## config.mk

```make
export PLATFORM = ihp-sg13g2
export DESIGN_NAME = barrett_mulred_pipe
export DESIGN_NICKNAME = d
export VERILOG_FILES = /design/src/rtl/ntt_arith_pkg.sv /design/src/rtl/barrett_lane.sv /design/src/rtl/barrett_mulred_pipe.sv
export SDC_FILE = /design/constraint.sdc
export NUM_CORES = 2
export LEC_CHECK = 0
export BUFFER_PORTS_ARGS = -buffer_cell sg13g2_buf_1
export CAP_MARGIN = 10
export CORE_MARGIN = 25
export CORE_UTILIZATION = 50
export DETAILED_ROUTE_END_ITERATION = 6
export PLACE_DENSITY_LB_ADDON = 0.05
export SYNTH_ARGS = -nofsm -noshare
export SYNTH_HDL_FRONTEND = slang
export SYNTH_SLANG_ARGS = --single-unit
```

## constraint.sdc

```tcl
create_clock -name clk -period 12.4 [get_ports clk]
set_input_delay 1.24 -clock clk [delete_from_list [all_inputs] [get_ports clk]]
set_output_delay 1.24 -clock clk [all_outputs]
set_load 0.005 [all_outputs]
```

## src/rtl/ntt_arith_pkg.sv

```systemverilog
// Shared NTT arithmetic constants and types for the default modulus.
// barrett_ref is a plain-division golden reference for residues.
package ntt_arith_pkg;

  localparam int unsigned       Q  = 12289;
  localparam int unsigned       K  = $clog2(Q);
  localparam longint unsigned   MU = (64'd1 << (2 * K)) / Q;

  typedef logic [K-1:0]   coeff_t;
  typedef logic [2*K-1:0] wide_t;

  function automatic coeff_t barrett_ref(input wide_t x);
    return coeff_t'(x % wide_t'(Q));
  endfunction

endpackage

```

## src/rtl/barrett_lane.sv

```systemverilog
// One lane of the Barrett multiply/reduce pipeline: S0 operand select,
// S1 quotient estimate, S2 partial remainder, S3 final correction.
module barrett_lane #(
  parameter int unsigned Q = ntt_arith_pkg::Q,
  parameter int unsigned K = $clog2(Q)
) (
  input  logic           clk,
  input  logic           rst,
  input  logic           i_en,
  input  logic           i_mode,
  input  logic [K-1:0]   i_a,
  input  logic [K-1:0]   i_b,
  input  logic [2*K-1:0] i_x,
  output logic [K-1:0]   o_z,
  output logic           o_ovf
);

  localparam logic [2*K:0]   POW2 = {1'b1, {(2*K){1'b0}}};
  localparam logic [2*K:0]   QE   = (2*K+1)'(Q);
  localparam logic [K+1:0]   MU   = (K+2)'(POW2 / QE);
  localparam logic [2*K-1:0] QW   = (2*K)'(Q);
  localparam logic [2*K-1:0] QSQ  = QW * QW;
  localparam logic [K+1:0]   Q1   = (K+2)'(Q);
  localparam logic [K+1:0]   Q2   = Q1 << 1;

  logic [2*K-1:0] w_x0;
  logic           w_ovf0;
  logic [K:0]     w_q1;
  logic [2*K+2:0] w_q2;
  logic [K:0]     w_q3;
  logic [K+1:0]   w_p;
  logic [K+1:0]   w_r;

  logic [2*K-1:0] r_x0;
  logic [K+1:0]   r_x1;
  logic [K:0]     r_q3;
  logic [K+1:0]   r_r2;
  logic [K-1:0]   r_z;
  logic [3:0]     r_ovf;

  assign w_x0   = i_mode ? i_x : ({{K{1'b0}}, i_a} * {{K{1'b0}}, i_b});
  assign w_ovf0 = i_mode & (i_x >= QSQ);

  assign w_q1 = r_x0[2*K-1:K-1];
  assign w_q2 = {{(K+2){1'b0}}, w_q1} * {{(K+1){1'b0}}, MU};
  assign w_q3 = (K+1)'(w_q2 >> (K+1));

  // r < 3Q < 2^(K+2), so only the low K+2 bits of x and q3*Q matter
  assign w_p = {1'b0, r_q3} * Q1;
  assign w_r = r_x1 - w_p;

  always_ff @(posedge clk) begin
    if (rst) begin
      r_x0  <= '0;
      r_x1  <= '0;
      r_q3  <= '0;
      r_r2  <= '0;
      r_z   <= '0;
      r_ovf <= '0;
    end else if (i_en) begin
      r_x0  <= w_x0;
      r_x1  <= r_x0[K+1:0];
      r_q3  <= w_q3;
      r_r2  <= w_r;
      r_ovf <= {r_ovf[2:0], w_ovf0};
      if (r_r2 >= Q2)      r_z <= K'(r_r2 - Q2);
      else if (r_r2 >= Q1) r_z <= K'(r_r2 - Q1);
      else                 r_z <= K'(r_r2);
    end
  end

  assign o_z   = r_z;
  assign o_ovf = r_ovf[3];

endmodule

```

## src/rtl/barrett_mulred_pipe.sv

```systemverilog
// Multi-lane pipelined modular multiply/reduce with valid/ready handshake.
// Owns the stage-valid chain and tag pipeline; lanes hold the datapath.
module barrett_mulred_pipe #(
  parameter int unsigned Q         = ntt_arith_pkg::Q,
  parameter int unsigned Q_WIDTH   = $clog2(Q),
  parameter int unsigned LANES     = 4,
  parameter int unsigned TAG_WIDTH = 8
) (
  input  logic                         clk,
  input  logic                         rst,
  input  logic                         in_valid,
  output logic                         in_ready,
  input  logic                         in_mode,
  input  logic [LANES*Q_WIDTH-1:0]     in_a,
  input  logic [LANES*Q_WIDTH-1:0]     in_b,
  input  logic [LANES*2*Q_WIDTH-1:0]   in_x,
  input  logic [TAG_WIDTH-1:0]         in_tag,
  output logic                         out_valid,
  input  logic                         out_ready,
  output logic [LANES*Q_WIDTH-1:0]     out_z,
  output logic [LANES-1:0]             out_ovf,
  output logic [TAG_WIDTH-1:0]         out_tag
);

  logic                 w_adv;
  logic [3:0]           r_v;
  logic [TAG_WIDTH-1:0] r_tag [4];

  // Whole pipe moves as one; bubbles are kept so latency stays fixed
  assign w_adv     = ~r_v[3] | out_ready;
  assign in_ready  = w_adv;
  assign out_valid = r_v[3];
  assign out_tag   = r_tag[3];

  always_ff @(posedge clk) begin
    if (rst) begin
      r_v <= '0;
      for (int unsigned i = 0; i < 4; i++) r_tag[i] <= '0;
    end else if (w_adv) begin
      r_v      <= {r_v[2:0], in_valid};
      r_tag[0] <= in_tag;
      for (int unsigned i = 1; i < 4; i++) r_tag[i] <= r_tag[i-1];
    end
  end

  for (genvar g = 0; g < LANES; g++) begin : g_lane
    barrett_lane #(
      .Q (Q),
      .K (Q_WIDTH)
    ) u_lane (
      .clk    (clk),
      .rst    (rst),
      .i_en   (w_adv),
      .i_mode (in_mode),
      .i_a    (in_a[g*Q_WIDTH +: Q_WIDTH]),
      .i_b    (in_b[g*Q_WIDTH +: Q_WIDTH]),
      .i_x    (in_x[g*2*Q_WIDTH +: 2*Q_WIDTH]),
      .o_z    (out_z[g*Q_WIDTH +: Q_WIDTH]),
      .o_ovf  (out_ovf[g])
    );
  end

endmodule

```

Word-level counts from Yosys, hierarchy flattened --
Memories as Yosys holds them, arrays and structs flattened. Cells that the tools add are included.
Cells by class: $mul 12, multiplexer cells 21, magnitude comparators 12, bitwise gates (word level) 10, $add $sub $neg 12
Operators by type and width (number):
- 15-bit by 15-bit multiplier with 30-bit output (second input constant) | 4
- 28-bit greater-or-equal comparator (second input constant) | 4
- 14-bit by 14-bit multiplier with 28-bit output | 4
- 14-bit two-way mux | 8
- 28-bit two-way mux | 4
- 14-bit subtractor (second input constant) | 8
- 16-bit by 14-bit greater-or-equal comparator with 1-bit output (second input constant) | 4
- 16-bit by 15-bit greater-or-equal comparator with 1-bit output (second input constant) | 4
- 15-bit by 14-bit multiplier with 16-bit output (second input constant) | 4
- 16-bit subtractor | 4
- 8-bit two-way mux | 4
- 1-bit two-way mux | 5
- 1-bit bitwise OR | 5
- 1-bit bitwise AND | 4
- 1-bit inverter | 1
Storage, ports and cells: bits in registers 376, bits in writable memories 32, logic and storage cells 93, memories 1, input bits 237, output and inout bits 70
Memory list:
- r_tag | depth 4, width 8, read ports 4, clocked after memory_dff 0, wr ports 4, RTL line barrett_mulred_pipe.sv:27 | logic [TAG_WIDTH-1:0] r_tag [4];

Depth between registers and ports, before layout --
word-level depth 6, depth in mapped cells 38, mapped depth without buffers 26

Modules after synthesis --
From an unflattened synthesis, not the netlist that was laid out.
Second synthesis, totals: cells, all modules 13412, area total of the unflattened synthesis 150731.6 µm²
Modules (own cells, without submodules):
- barrett_lane | area each 36904.1 µm², sequential area each 4556.0 µm², instances 4, cells an instance 3319
- barrett_mulred_pipe | area each 3115.3 µm², sequential area each 1763.6 µm², instances 1, cells an instance 136

Worst setup path after synthesis --
OpenSTA, ideal clock, no wires.
path kind input port to flip-flop, start input port in_a[16], end register g_lane[1].u_lane.r_x0[26], setup time 0.124 ns, stages on the path 34, setup slack 7.498 ns, arrival time 4.778 ns, required time 12.276 ns, path buffers 8, path through buf_16 > buf_16 > nand2_1 > xor2_1 > xor2_1 > xnor2_1 > xnor2_1 > xor2_1 > xnor2_1 > xnor2_1 > o21ai_1 > buf_4 > a221oi_1 > buf_4 > nor4_1 > nor4_2 > nor3_2 > or3_1 > nand4_1 > buf_4 > a221oi_1 > buf_4 > a21oi_1 > o21ai_1 > nand3_1 > buf_4 > a21oi_2 > a221oi_1 > buf_4 > o21ai_1 > a21oi_1 > o21ai_1 > xnor2_1 > o21ai_1
On the way: word-level cells in the longest chain between the ends 2
RTL lines:
- from (decl) | RTL line barrett_mulred_pipe.sv:14 | input logic [LANES*Q_WIDTH-1:0] in_a,
- 14-bit by 14-bit multiplier with 28-bit output | RTL line barrett_lane.sv:41 | assign w_x0 = i_mode ? i_x : ({{K{1'b0}}, i_a} * {{K{1'b0}}, i_b});
- 28-bit two-way mux | RTL line barrett_lane.sv:41
- to (signal assigned) | RTL line barrett_lane.sv:61 | r_x0 <= w_x0;
- to (decl) | RTL line barrett_lane.sv:34 | logic [2*K-1:0] r_x0;
No other way between the ends. A chain may end at the register's enable or synchronous reset.

Worst setup path in the final report --
start input port in_a[15], end register g_lane[1].u_lane.r_x0[26]
The elaborated chain is that of the path after synthesis.

==> results.yml <==
global_route:
  grt_first_pass_wirelength_um: 534200
  antenna_found_initial: 13
  gr-usage-all-layers: 0.1240
  grt_pass1_vias: 80302
  grt_max_degree: 9
  grt_remaining_overflow: 0
critical_path:
  worstPathArrival_ns: 6.05
  cp_max_fo: 8
  crit_family: "compound AO/OA/AOI/OAI gates"
  crit_slowest_cell: "a221oi_1"
  setup.worst_path.start: "in_a[15]"
  worstSetupEndpointType: "flip-flop"
  critPathMaxStageDelay_ns: 0.40
  cp.depth: 29
  rrSetupSlack_ns: 7.81
  cp_num_buf_inv: 5
  path_class: "input port to flip-flop"
  reg2reg_from: "g_lane[3].u_lane.r_x0[18]"
  start_kind: "input port"
  worstRegToRegCells: 27
  worstPathRequired_ns: 12.57
placement:
  io_buffers: 306
  dpl.hpwl_um: 299200
  place_inst: 13232
  gp_congestion: 0.5335
sta:
  hold_viol: 0
  tns_ns: 0
  setup_viol: 0
  maxSlewHeadroom: 0.6035
  min_period_ns: 5.885
  rsz0062_at_grt: "no"
  timing.fmax_ghz: 0.1699
  finalCritPeriodShare: 0.4746
  fin_skew_ns: 0.01227
  tightest_slew_ns: 0.9941
  maxSlewViolCount: 0
  drv_fanout: 0
detailed_routing:
  wl_metal2_um: 175400
  avgViaCountPerCell: 6.267
  ant_nets: 0
  drt_pass1_iterations: 5
  metal4RoutedLength_um: 15360
  drt_wl_total_um: 351200
  drc_errors: 0
  drt_iter0_markers: 5163
  wl_metal3_um: 159900
  wire_per_inst_um: 26.40
  vias: 83357
clock_network:
  cts_hold_buffers: 0
  cts_max_level: 3
  clk_pin_slew_ns: 0.03
  post_cts_resized: 0
  cts_tree: "built"
  post_cts.repair.setup_buffers: 0
  insertion_delay_ns: 0.32
  clock_sinks: 408
  cts_buffers: 60
  root_buffer: "buf_16"
  cts_max_path_buffers: 3
synth:
  yosysWarningCount: 1
  seq_area_frac_synth: 0.1365
  syn_area_per_cell_um2: 10.98
  synth-xor-area-share: 0.2307
  ys.flop_type: "dfrbpq_1"
  netlist_area_um2: 146400
  synth_top_area_cell: "xnor2_1"
  synth_mux_area_frac: 0.01413
  synthCells: 13335
  synthTopCellsByArea: "xnor2_1 17%, dfrbpq_1 14%, nand2_1 11%"
  synth_seq_cells: 408
  synth_top_area_share: 0.1724
  ys_types: 38
  synth_simple_gate_area_share: 0.3065
  synth_compound_area_frac: 0.1990
  synth_comb_area_leader: "simple AND/OR/NAND/NOR gates"
floorplan:
  start_util: 0.5047
  die_w_um: 591.2
  well_tap_count: 0
  core_um2: 290100
  ios: 307
  rows: 142
  die_h_um: 591.2
  dieArea_um2: 349500
run:
  max_cap_violations: 0
worst_hold_path:
  min_path_cells: 2
  hp-class: "flip-flop to flip-flop"
  min_from: "g_lane[1].u_lane.r_r2[13]"
finish:
  drive_gt1_frac: 0.007295
  layout.cells.non_filler: 13300
  area_growth_pct: -0.2022
  layout_commonest_cell: "nand2_1"
  final_util: 0.5037
  layout.nets: 13531
  layout_common_cells: "2202 x nand2_1, 1739 x xnor2_1, 1274 x o21ai_1, 1172 x nor2_1, 1122 x buf_1"
status:
  outcome: "complete, no violations"
-- tightest hold or removal path, delay by kind of cell (launching register included) --
kind	cells	cell delay (ns)
flops	1	0.18
simple gates	1	0.04
compound gates	1	0.04
-- synth_stat cells, types with 47 or more instances --
library cell,instances
a21o_1,223
a21oi_1,1041
a221oi_1,162
a22oi_1,253
and2_1,304
and3_1,67
buf_1,1227
buf_2,222
buf_4,104
buf_8,76
dfrbpq_1,408
inv_1,404
mux2_1,114
nand2_1,2202
nand2b_1,311
nand3_1,232
nand3b_1,71
nand4_1,158
nor2_1,1172
nor2b_1,252
nor3_1,311
nor4_1,47
o21ai_1,1274
or2_1,264
xnor2_1,1739
xor2_1,588
-- state kept, by name (all words and copies together) (netlist names) --
signal               flops
g_lane.u_lane.r_x0     112
g_lane.u_lane.r_r2      64
g_lane.u_lane.r_x1      64
g_lane.u_lane.r_q3      60
g_lane.u_lane.o_z       56
r_tag                   32
g_lane.u_lane.r_ovf     16
r_v                      4
-- cell type report --
| class | instances | area, um2 |
|---|---|---|
| Sequential cell | 408 | 19990 |
| Inverter | 406 | 2214 |
| Tie cell | 408 | 2961 |
| Antenna cell | 3 | 16.33 |
| Timing Repair Buffer | 1122 | 8143 |
| Fill cell | 18317 | 144000 |
| Clock buffer | 65 | 2948 |
| Multi-Input combinational cell | 10888 | 109900 |
-- layer usage --
metal   up-vias  GRT usage  share of wire
Metal5        -          0         0.0014
Metal4       41   0.004698          0.044
Metal3     2270     0.2075           0.46
Metal2    38029     0.2915           0.50
Metal1    43017          -              -
-- final timing paths --
check	endpoint
setup / recovery	g_lane[1].u_lane.r_x0[26]
hold / removal	g_lane[1].u_lane.r_r2[13]
setup reg to reg	g_lane[3].u_lane.r_q3[8]
hold reg to reg	g_lane[1].u_lane.r_r2[13]
-- metrics by stage --
step | setup WS [ns] | area (um2) | hold WS [ns]
6_report | 6.515 | 146100 | 0.2930
5_1_grt | 6.020 | 146100 | 0.2953
4_1_cts | 6.634 | 146100 | 0.2539
3_5_place_dp | 6.239 | 143200 | 0.2874
3_3_place_gp | 6.316 | 143200 | 0.2822
2_1_floorplan | 7.498 | 149400 | 0.2701
-- kinds of logic after synthesis --
logic type                after synthesis
AOI/OAI and AO/OA                    2967
xor gates and xnor gates             2327
buffers and inverters                2038
DFF                                   408
muxes                                 114
other                                   1
and+or+nand+nor                      5480
Power is left out: the tool's default activity adds up to more than one toggle a clock period on the data nets, which glitch-free logic cannot reach.
